`config.mk`:
```
export PLATFORM = ihp-sg13g2
export DESIGN_NAME = ex_stage
export DESIGN_NICKNAME = d
export VERILOG_FILES = /design/src/rtl/rw_alu_pkg.sv /design/src/rtl/alu_funct_gen.sv /design/src/rtl/ex_stage.sv
export SDC_FILE = /design/constraint.sdc
export NUM_CORES = 1
export LEC_CHECK = 0
export BUFFER_PORTS_ARGS = -buffer_cell sg13g2_buf_2
export CAP_MARGIN = 40
export CELL_PAD_IN_SITES_DETAIL_PLACEMENT = 1
export CELL_PAD_IN_SITES_GLOBAL_PLACEMENT = 1
export CORE_UTILIZATION = 42
export CTS_BUF_LIST = sg13g2_buf_8
export CTS_CLUSTER_DIAMETER = 50
export DETAILED_ROUTE_END_ITERATION = 8
export GPL_TIMING_DRIVEN = 0
export PLACE_DENSITY = 0.79
export SLEW_MARGIN = 20
export SYNTH_ARGS = -nofsm -noshare
export SYNTH_HDL_FRONTEND = slang
export SYNTH_SLANG_ARGS = --single-unit
```
`constraint.sdc`:
```
create_clock -name clk -period 1.3 [get_ports clk]
set_clock_uncertainty 0.05 [all_clocks]
set_input_delay 0 -clock clk [delete_from_list [all_inputs] [get_ports clk]]
set_output_delay 0 -clock clk [all_outputs]
set_load 0.03 [all_outputs]
```
`src/rtl/rw_alu_pkg.sv`:
```
// Shared ALU definitions for the RockWave core: datapath width, funct_alu codes
// and the decoded operation classes.
package rw_alu_pkg;

   localparam int XLEN = 32;

   localparam logic [3:0] FUNCT_ADD  = 4'b0000;
   localparam logic [3:0] FUNCT_SLL  = 4'b0001;
   localparam logic [3:0] FUNCT_SLT  = 4'b0010;
   localparam logic [3:0] FUNCT_SLTU = 4'b0011;
   localparam logic [3:0] FUNCT_XOR  = 4'b0100;
   localparam logic [3:0] FUNCT_SRL  = 4'b0101;
   localparam logic [3:0] FUNCT_OR   = 4'b0110;
   localparam logic [3:0] FUNCT_AND  = 4'b0111;
   localparam logic [3:0] FUNCT_SUB  = 4'b1000;
   localparam logic [3:0] FUNCT_SRA  = 4'b1101;

   typedef enum logic [1:0] {
      OPC_R     = 2'b00,
      OPC_I     = 2'b01,
      OPC_ADDR  = 2'b10,
      OPC_PCREL = 2'b11
   } opclass_e;

endpackage

```
`src/rtl/alu_funct_gen.sv`:
```
// Maps an instruction's opclass/funct3/funct7b5 to the 4-bit ALU function code.
module alu_funct_gen
   import rw_alu_pkg::*;
(
   input  logic [1:0] opclass,
   input  logic [2:0] funct3,
   input  logic       funct7b5,
   output logic [3:0] funct
);

   always_comb begin
      // NOTE: default assignment first so every path drives funct and no latch is inferred.
      funct = FUNCT_ADD;
      case (opclass)
         OPC_R:   funct = {funct7b5, funct3};
         // Bit 30 only selects SRAI for immediates; ADDI must never become SUB.
         OPC_I:   funct = {(funct3 == 3'b101) ? funct7b5 : 1'b0, funct3};
         default: funct = FUNCT_ADD;
      endcase
   end

endmodule

```
`src/rtl/ex_stage.sv`:
```
// Execute stage: operand slot E feeds the external ALU, result slot R captures its
// output for writeback; both slots use valid/ready handshakes with full back-pressure.
module ex_stage #(
   parameter int XLEN = rw_alu_pkg::XLEN
) (
   input  logic            clk,
   input  logic            rst_n,
   input  logic            flush,
   input  logic            dec_valid,
   output logic            dec_ready,
   input  logic [XLEN-1:0] dec_rs1,
   input  logic [XLEN-1:0] dec_rs2,
   input  logic [XLEN-1:0] dec_imm,
   input  logic [XLEN-1:0] dec_pc,
   input  logic [2:0]      dec_funct3,
   input  logic            dec_funct7b5,
   input  logic [1:0]      dec_opclass,
   input  logic [4:0]      dec_rd,
   output logic [XLEN-1:0] aluin1,
   output logic [XLEN-1:0] aluin2,
   output logic [3:0]      funct_alu,
   input  logic [XLEN-1:0] aluout,
   output logic            ex_valid,
   input  logic            ex_ready,
   output logic [XLEN-1:0] ex_result,
   output logic [4:0]      ex_rd,
   output logic [XLEN-1:0] ex_rs2
);
   import rw_alu_pkg::*;

   logic            e_valid_q, e_valid_d;
   logic [XLEN-1:0] e_rs1_q, e_rs2_q, e_imm_q, e_pc_q;
   logic [4:0]      e_rd_q;
   logic [1:0]      e_opc_q;
   logic [3:0]      e_funct_q;

   logic            ex_valid_q, ex_valid_d;
   logic [XLEN-1:0] ex_result_q, ex_rs2_q;
   logic [4:0]      ex_rd_q;

   logic [3:0]      dec_funct;
   logic            e_adv, accept, r_load;

   alu_funct_gen u_funct_gen (
      .opclass  (dec_opclass),
      .funct3   (dec_funct3),
      .funct7b5 (dec_funct7b5),
      .funct    (dec_funct)
   );

   assign e_adv     = e_valid_q && (!ex_valid_q || ex_ready);
   assign dec_ready = !e_valid_q || e_adv;
   assign accept    = dec_valid && dec_ready && !flush;
   // Flush wins over an advancing E: the killed instruction never reaches R.
   assign r_load    = e_adv && !flush;

   always_comb begin
      e_valid_d = e_valid_q;
      if (flush)
         e_valid_d = 1'b0;
      else if (accept)
         e_valid_d = 1'b1;
      else if (e_adv)
         e_valid_d = 1'b0;

      ex_valid_d = ex_valid_q;
      if (r_load)
         ex_valid_d = 1'b1;
      else if (ex_ready)
         ex_valid_d = 1'b0;
   end

   always_comb begin
      aluin1    = '0;
      aluin2    = '0;
      funct_alu = '0;
      if (e_valid_q) begin
         aluin1    = (e_opc_q == OPC_PCREL) ? e_pc_q : e_rs1_q;
         aluin2    = (e_opc_q == OPC_R) ? e_rs2_q : e_imm_q;
         funct_alu = e_funct_q;
      end
   end

   // NOTE: datapath registers are reset too, so slot contents are defined (all zero) after reset.
   always_ff @(posedge clk or negedge rst_n) begin
      if (!rst_n) begin
         e_valid_q <= 1'b0;
         e_rs1_q   <= '0;
         e_rs2_q   <= '0;
         e_imm_q   <= '0;
         e_pc_q    <= '0;
         e_rd_q    <= '0;
         e_opc_q   <= '0;
         e_funct_q <= '0;
      end else begin
         // NOTE: non-blocking assignments so every register samples pre-edge values.
         e_valid_q <= e_valid_d;
         if (accept) begin
            e_rs1_q   <= dec_rs1;
            e_rs2_q   <= dec_rs2;
            e_imm_q   <= dec_imm;
            e_pc_q    <= dec_pc;
            e_rd_q    <= dec_rd;
            e_opc_q   <= dec_opclass;
            e_funct_q <= dec_funct;
         end
      end
   end

   always_ff @(posedge clk or negedge rst_n) begin
      if (!rst_n) begin
         ex_valid_q  <= 1'b0;
         ex_result_q <= '0;
         ex_rd_q     <= '0;
         ex_rs2_q    <= '0;
      end else begin
         ex_valid_q <= ex_valid_d;
         if (r_load) begin
            ex_result_q <= aluout;
            ex_rd_q     <= e_rd_q;
            ex_rs2_q    <= e_rs2_q;
         end
      end
   end

   assign ex_valid  = ex_valid_q;
   assign ex_result = ex_result_q;
   assign ex_rd     = ex_rd_q;
   assign ex_rs2    = ex_rs2_q;

endmodule

```
[Yosys cells after proc, flatten, opt, wreduce, memory -nomap -nowiden]
Index checks and enable logic that the tools add are counted.
Word-level totals
  output and inout bits: 139
  input bits: 176
  word-level logic and storage cells: 40
  register bits: 210
Cells by class
  eq/ne operators: 3
  mux-type cells: 12
  reductions and logical operators: 13
Operator list (number)
  $mux W32: 4
  $pmux W4 S2: 1
  $mux W1: 6
  $logic_and A1 B1 Y1: 4
  $logic_not A2 Y1: 2
  $mux W4: 1
  $eq A3 B3 Y1 const B: 1
  $logic_not A1 Y1: 3
  $reduce_bool A3 Y1: 1
  $eq A2 B1 Y1 const B: 1
  $eq A2 B2 Y1 const B: 1
  $logic_or A1 B1 Y1: 2
  $reduce_bool A2 Y1: 1

[Longest topological paths before layout]
Gate-level depths: netlist (run 1).
  depth after elaboration: 8
  gate-level depth with buffers: 7
  depth with buffers taken out: 3

[Modules after synthesis]
A second synthesis (run 1) with hierarchy kept.
Unflattened totals
  cell total of the unflattened synthesis: 604
  area total of the unflattened synthesis: 16855.8 um^2
By module, submodules not included
  ex_stage: cells an instance 598, seq. area each 10287.6 um^2, area each 16797.7 um^2, instances 1
  alu_funct_gen: cells an instance 6, seq. area each 0.0 um^2, area each 58.1 um^2, instances 1

[Least setup slack after synthesis (run 1)]
Ideal clock, no wire load.
  path type: reg2reg
  start point: register ex_valid_q (netlist: ex_valid)
  end point: register e_opc_q[0]
  cell stages (with the launch flop): 7
  setup slack: -17 ps
  required time: 1128 ps
  path buffers: 3
  library setup time: 122 ps
  clock period less this slack: 1317 ps
  arrival time: 1145 ps
  cell sequence: dfrbpq_1 > nand3b_1 > nand3b_1 > buf_8 > buf_16 > buf_8 > mux2_1
On the way
  cells in the longest elaborated chain, start to end: 6
RTL lines
  from (decl): line ex_stage.sv:37  | logic ex_valid_q, ex_valid_d;
  from (signal assigned): line ex_stage.sv:117  | ex_valid_q <= ex_valid_d;
  $logic_not A1 Y1: line ex_stage.sv:51  | assign e_adv = e_valid_q && (!ex_valid_q || ex_ready);
  $logic_or A1 B1 Y1: line ex_stage.sv:51
  $logic_and A1 B1 Y1: line ex_stage.sv:51
  $logic_or A1 B1 Y1: line ex_stage.sv:52  | assign dec_ready = !e_valid_q || e_adv;
  named net dec_ready: line ex_stage.sv:10  | output logic dec_ready,
  $logic_and A1 B1 Y1 (2 in a row): line ex_stage.sv:53  | assign accept = dec_valid && dec_ready && !flush;
  to (signal assigned): line ex_stage.sv:104  | e_opc_q <= dec_opclass;
  to (decl): line ex_stage.sv:34  | logic [1:0] e_opc_q;
The timed path passes the listed nets, and every way through them passes these cells.
A chain may end at the register's enable or synchronous reset.

[Final worst setup path (run 1)]
  start point: register e_opc_q[1]
  end point: output port aluin2[26]
On the way
  cells in the longest elaborated chain, start to end: 3
RTL lines
  $logic_not A2 Y1: line ex_stage.sv:79  | aluin2 = (e_opc_q == OPC_R) ? e_rs2_q : e_imm_q;
  $mux W32: line ex_stage.sv:79
  $mux W32: line ex_stage.sv:77  | if (e_valid_q) begin
  to (decl): line ex_stage.sv:20  | output logic [XLEN-1:0] aluin2,
Every way passes these cells.

==> results by group, run 1 <==
Global route
  • First-pass GRT wire length: about 77000 um
  • GRT Overall Usage: 0.126
  • Initial antenna violation count: 0
  • Metal3 GRT Util: 0.188
  • Vias in the first global route: 9018
  • Metal2 Use GR: 0.324
  • GRT Max-Usage Layer: Metal2
  • GRT overflow: 0
  • Largest net degree at the start of global routing: 9
  • Metal4 usage: 0.00644

Finish
  • Fin area: roughly 27000 um2
  • Nets: 1498
  • ANT cells: 0
  • Fin util: 0.681
  • Final non-filler cell total: between 1000 and 1500
  • Synth-to-Final Area Change: 60.0%
  • Most common cell after layout, fill and taps aside: buf_2
  • Commonest cells after routing, fill and taps aside: buf_2, mux2_1, dfrbpq_1, dlygate4sd3_1, buf_8
  • Share of layout cells above drive strength 1: 0.385

Floorplanning
  • Die ar.: approximately 55000 um2
  • Die Y: between 200 and 250 um
  • Site Rows: 52
  • Core box area: approximately 39000 um2
  • Die W: approximately 230 um
  • Tapcells inserted: 0
  • Initial Util: 0.426
  • Num ports: 315

STA
  • Post-layout min period: ~1.3 ns
  • Hold WS: 0.116 ns
  • Final Setup Violations: 1
  • Period utilization: 1.00
  • Final Max Slew Viols: 0
  • Worst Tran Pin Value: around 0.3 ns
  • FMAX: ~770 MHz
  • Setup Total Neg Slack: -0.00640 ns
  • RSZ-0062 raised after global routing: yes
  • Final Hold Violating Endpoints: 0
  • Slew headroom: 0.881
  • Pins over their fanout limit: 0
  • Setup ws final: -0.00640 ns

Placement
  • Detailed placement HPWL: 34500 um
  • DP Cell Count: ~1100
  • Area after DPL: about 20000 um2
  • PortBufs: between 300 and 400
  • GP Congestion: 0.596

Detailed routing
  • DRC viols: 0
  • DRT Pass-1 Iters: 4
  • Avg WL per Cell: between 40 and 50 um
  • Via count: 8417
  • Vias per Instance: between 6 and 7
  • Detail Route Antenna Nets: 0
  • Drt first-iter violations: 570
  • Routed wire length: approximately 57000 um

Critical path
  • Crit-path max FO: 8
  • Worst path cell trace: buf_8 > buf_16 > buf_8 > buf_8 > o21ai_1 > a21oi_1 > buf_2
  • Max incr delay on CP: ~0.22 ns
  • Slowest-stage cell, CP: dfrbpq_2
  • R2R setup slack: 0.03 ns
  • Kind of end point of the critical path: primary output
  • Required @ worst endpoint: around 1.3 ns
  • Critical Path AT: 1.26 ns
  • Startpoint types: register
  • Crit-path most repeated cell: buf_8
  • CP Class: reg2out

Logic synthesis
  • Synth warn: 1
  • Mapped Nets: between 800 and 900
  • Compound-Gate Fraction of Synth Area: 0.0540
  • Post-synthesis mux area share: 0.227
  • Main combinational cell family by area after synthesis: multiplexers
  • FF+latch count, synth: 210
  • Post-synthesis simple-gate area fraction: 0.0542
  • Seq/Total Area, Yosys: 0.619
  • Post-synthesis xor/xnor area fraction: 0
  • Unique masters post-synth: 17
  • Post-Synthesis Cell Area: between 15000 and 20000 um2
  • Syn Inst Count: approximately 700
  • Syn Area/Cell: ~24 um2

Clock network
  • Clock sink total: 210
  • CTS buffer count: 42
  • CTS Buffer Depth: 3
  • CTS tree: done
  • Worst-Skew Late Latency: 0.29 ns
  • H-tree level count: 3
  • Worst-path clk slew: 0.03 ns
  • Root buf cell: buf_8

Pwr
  • Power per Cell Area: just under 800 nW/um2
  • Worst IR Drop VDD: 16.4 mV
  • Pleak: 953 nW

Outcome
  • Failing checks: negative setup slack
  • Status: complete, but fails checks

Min path
  • Hold Path Class: in2reg

Run
  • Max_cap viols: 0
synth_stat cells:
master,count,area [um2]
buf_4,1,14.5
nor2b_1,3,27.2
buf_1,22,160
mux2_1,208,3770
buf_16,2,90.7
dfrbpq_1,210,10300
inv_1,2,10.9
buf_2,13,118
nand2b_1,2,18.1
and2_1,4,36.3
a21oi_1,66,599
nor2_1,1,7.26
o21ai_1,33,299
nand2_1,65,472
nand3b_1,4,50.8
nand3_1,32,290
buf_8,16,377
registers in the layout, indices dropped and copies added (netlist names):
name,cells
e_rs1_q,32
e_valid_q,1
ex_valid,1
e_rs2_q,32
e_imm_q,32
e_rd_q,5
e_opc_q,2
ex_rs2,32
ex_rd,5
e_pc_q,32
ex_result,32
e_funct_q,4
critical path, delay by kind of cell, from the launching register on:
family	cells	cell delay, ns
buf+inv	5	0.48
compound gates	2	0.27
flops	1	0.22
layout make-up:
class                           count  area, um2
Fill cell                        2091      12500
Sequential cell                   210      10300
Timing Repair Buffer              596       7780
Multi-Input combinational cell    418       5770
Clock buffer                       56       1320
Buffer                             52       1320
Clock inverter                     15        114
Inverter                            2       12.7
cells by family (layout without fill, tap and decap cells):
| family | after synthesis | count (layout) |
|---|---|---|
| AND/OR/NAND/NOR | 111 | 111 |
| buffers and inverters | 56 | 721 |
| multiplexers | 208 | 208 |
| AO/OA/AOI/OAI | 99 | 99 |
| flip-flops | 210 | 210 |
timing repair:
action / in CTS / in global routing
pin swaps: 9 / 32
setup endpoints to repair: 187 / 175
hold endpoints to repair: 173 / 0
hold buffers: 175 / 0
resized for setup: 136 / 143
setup buffers: 5 / 18
power by group:
group | total (mW) | switching (mW) | internal, mW
Sequential | 10.8 | 0.558 | 10.2
Clock | 5.33 | 2.10 | 3.23
Combinational | 4.50 | 2.18 | 2.32
worst paths after layout:
check,from,to,cells after the start
max,e_opc_q[1]$_DFFE_PN0P_,aluin2[26],7
min,dec_valid,e_rs1_q[12]$_DFFE_PN0P_,5
max reg2reg,e_valid_q$_DFFE_PN0P_,e_pc_q[29]$_DFFE_PN0P_,9
min reg2reg,e_rd_q[1]$_DFFE_PN0P_,ex_rd[1]$_DFFE_PN0P_,1
max in group asynchronous,rst_n,e_rs2_q[16]$_DFFE_PN0P_,6
min in group asynchronous,rst_n,ex_result[23]$_DFFE_PN0P_,3
through the flow:
stage	power, mW	worst slack (ns)
after floorplan	12.6	0.0316
after global placement	13.9	-1.58
after detailed placement	14.0	-0.642
after CTS	19.7	-0.00266
after global routing	21.2	-0.0798
final	20.6	-0.00640
routing by layer:
metal | vias to the layer above | wire [um]
Metal1 | 3909 | -
Metal2 | 4281 | 31300
Metal3 | 227 | 23800
Metal4 | 0 | 1960
Metal5 | - | 0
No activity file was read; power rests on OpenSTA's default activity.
==> run 2: changes to the inputs <==
--- a/config.mk
+++ b/config.mk
@@ -9,12 +9,12 @@
 export CAP_MARGIN = 40
 export CELL_PAD_IN_SITES_DETAIL_PLACEMENT = 1
 export CELL_PAD_IN_SITES_GLOBAL_PLACEMENT = 1
-export CORE_UTILIZATION = 42
+export CORE_UTILIZATION = 40
 export CTS_BUF_LIST = sg13g2_buf_8
 export CTS_CLUSTER_DIAMETER = 50
 export DETAILED_ROUTE_END_ITERATION = 8
 export GPL_TIMING_DRIVEN = 0
-export PLACE_DENSITY = 0.79
+export PLACE_DENSITY = 0.76
 export SLEW_MARGIN = 20
 export SYNTH_ARGS = -nofsm -noshare
 export SYNTH_HDL_FRONTEND = slang
==> results by group, run 2 (synthesis results as in run 1) <==
Critical path
  • Startpoint types: register
  • Worst path cell trace: buf_8 > buf_16 > buf_8 > buf_8 > nand3_1 > a21oi_2 > buf_8
  • Slowest-stage cell, CP: dfrbpq_2
  • Crit-path max FO: 8 (unchanged)
  • CP Class: reg2out
  • R2r worst-path depth: 9 (unchanged)
  • Max incr delay on CP: 0.23 ns (about the same)
  • R2r endpoint: e_pc_q[11]$_DFFE_PN0P_
  • Crit-path most repeated cell: buf_8
  • R2r startpoint: e_valid_q$_DFFE_PN0P_
  • Bufs and invs on worst path: 5 (unchanged)
  • R2R setup slack: 0.03 ns (about the same)
  • Critical Path AT: 1.28 ns (+0.02 ns)
  • CP delay by family, top: buffers and inverters
  • Required @ worst endpoint: 1.25 ns (about the same)
  • Kind of end point of the critical path: primary output

STA
  • Slew headroom: 0.884 (+0.00286)
  • Pins over their fanout limit: 0 (unchanged)
  • Period utilization: 1.02 (+0.0199)
  • Final Setup Violations: 1 (unchanged)
  • FMAX: 751 MHz (-1.9%)
  • Setup Total Neg Slack: -0.0323 ns (-0.0259 ns)
  • Final Hold Violating Endpoints: 0 (unchanged)
  • Final Max Slew Viols: 0 (unchanged)
  • Setup ws final: -0.0323 ns (-0.0259 ns)
  • Worst Tran Pin Value: 0.292 ns (-0.00716 ns)
  • RSZ-0062 raised after global routing: yes
  • Post-layout min period: 1.33 ns (+0.0259 ns)

Finish
  • Fin area: 25900 um2 (-2.5%)
  • ANT cells: 0 (unchanged)
  • Commonest cells after routing, fill and taps aside: buf_2, mux2_1, dfrbpq_1, dlygate4sd3_1, buf_8
  • Most common cell after layout, fill and taps aside: buf_2
  • Nets: 1493 (-0.33%)
  • Share of layout cells above drive strength 1: 0.376 (-0.00898)
  • Synth-to-Final Area Change: 56.0%

Pwr
  • Clk network pwr share: 0.253 (-0.006)
  • Pint: 15.4 mW (-2.1%)
  • Pleak: 1080 nW (+14%)
  • Sw Share: 0.235 (+0.000269)
  • Flop pwr share: 0.533 (+0.010)
  • Comb power frac: 0.214 (-0.004)
  • Worst IR Drop VDD: 8.48 mV (-48%)
  • Power per Cell Area: 778 nW/um2 (+0.38%)
  • Switching power total: 4.74 mW (-2.0%)

Clock network
  • CTS tree: done
  • Worst-Skew Late Latency: 0.28 ns (about the same)
  • H-tree level count: 3 (unchanged)
  • Root buf cell: buf_8
  • CTS buffer count: 43 (+2.4%)
  • Worst-path clk slew: 0.03 ns (about the same)
  • Clock sink total: 210 (unchanged)
  • CTS Buffer Depth: 3 (unchanged)

Outcome
  • Status: complete, but fails checks
  • Failing checks: negative setup slack

Detailed routing
  • Drt first-iter violations: 539 (-5.4%)
  • Avg WL per Cell: 41.6 um (-1.6%)
  • Detail Route Antenna Nets: 0 (unchanged)
  • Via count: 8305 (-1.3%)
  • DRT Pass-1 Iters: 4 (unchanged)
  • Routed wire length: 56000 um (-2.0%)
  • Vias per Instance: 6.18 (-0.96%)
  • DRC viols: 0 (unchanged)

Placement
  • Area after DPL: 20100 um2 (about the same)
  • Setup slack at placement: -0.695 ns (-0.0527 ns)
  • PortBufs: 314 (unchanged)
  • Detailed placement HPWL: 34800 um (+1.1%)
  • GP Congestion: 0.584 (-2.0%)

Floorplanning
  • Tapcells inserted: 0 (unchanged)
  • Site Rows: 53 (+1.9%)
  • Die ar.: 57100 um2 (+4.2%)
  • Die Y: 239 um (+2.1%)
  • Initial Util: 0.408 (-0.0179)
  • Num ports: 315 (unchanged)
  • Core box area: 40800 um2 (+4.4%)
  • Die W: 239 um (+2.1%)

Global route
  • GRT Overall Usage: 0.120 (-0.00556)
  • GRT overflow: 0 (unchanged)
  • Largest net degree at the start of global routing: 9 (unchanged)
  • Initial antenna violation count: 0 (unchanged)
  • Vias in the first global route: 8891 (-1.4%)
  • First-pass GRT wire length: 76700 um (-0.67%)

Run
  • Max_cap viols: 0 (unchanged)

Min path
  • Hold Path Class: in2reg
  • Worst hold stages: 5 (unchanged)
  • Hold EP: e_rs1_q[8]$_DFFE_PN0P_
  • HP Start: dec_valid
-- run 2: how the worst max path moves through the flow --
stage               depth (start not counted)                      to              startpoint  slack (ns)
CTS                                         8              aluin1[11]   e_valid_q$_DFFE_PN0P_     -0.0005
detailed placement                          9  e_rs2_q[3]$_DFFE_PN0P_   e_valid_q$_DFFE_PN0P_       -0.70
global placement                            1  ex_rs2[16]$_DFFE_PN0P_                   rst_n       -1.64
finish                                      7              aluin1[16]  e_opc_q[0]$_DFFE_PN0P_       -0.03
floorplan                                   7  e_opc_q[0]$_DFFE_PN0P_   e_valid_q$_DFFE_PN0P_        0.03
global route                                7              aluin1[16]  e_opc_q[0]$_DFFE_PN0P_       -0.09
-- run 2: power by group through the flow --
stage	clock network [mW]	logic (mW)	registers (mW)
after floorplan	0	1.40	11.2
after global placement	0	3.11	10.8
after detailed placement	0	3.26	10.7
after CTS	5.01	3.89	10.7
after global routing	5.37	4.53	10.8
final	5.10	4.31	10.8
-- run 2: final cells by class --
cell class,instances,area (um2)
clock inverter,20,149
sequential,210,10300
inverter,2,12.7
multi-input combinational,418,5720
buffer,52,1060
clock buffer,52,1230
fill,2268,14800
timing repair buffer,590,7480
-- run 2: repair_timing --
| action | 4_1_cts | 5_1_grt |
|---|---|---|
| pin swaps | 9 | 20 |
| resized for setup | 136 | 105 |
| setup buffers | 6 | 12 |
| hold buffers | 175 | 0 |
| setup endpoints to repair | 203 | 157 |
| endpoints found under the hold margin | 173 | 0 |
-- run 2: stage by stage --
stage / hold WS (ns) / util / power [mW] / cells
3_5_place_dp: 0.0928 / 0.493 / 14.0 / 1081
4_1_cts: 0.0922 / 0.615 / 19.6 / 1332
2_1_floorplan: 0.00272 / - / 12.6 / 684
5_1_grt: 0.0886 / 0.636 / 20.7 / 1344
3_3_place_gp: 0.0871 / 0.478 / 13.9 / 998
6_report: 0.112 / 0.636 / 20.2 / 1344
-- run 2: worst reg2reg max path, stage delays in order, from the launching register on --
cell and delay, ns:
dfrbpq_1 0.18, buf_8 0.09, nand3b_1 0.10, nand3b_1 0.10, buf_8 0.11, buf_16 0.08, buf_16 0.08, buf_8 0.08
buf_8 0.09, mux2_1 0.19
-- run 2: routing by layer --
metal	part of all wire	wire length [um]	vias to the layer above	track usage
Metal5	0.00045	25	-	0
Metal3	0.42	23600	190	0.182
Metal4	0.023	1300	4	0.00344
Metal1	-	-	3897	-
Metal2	0.55	31000	4214	0.310
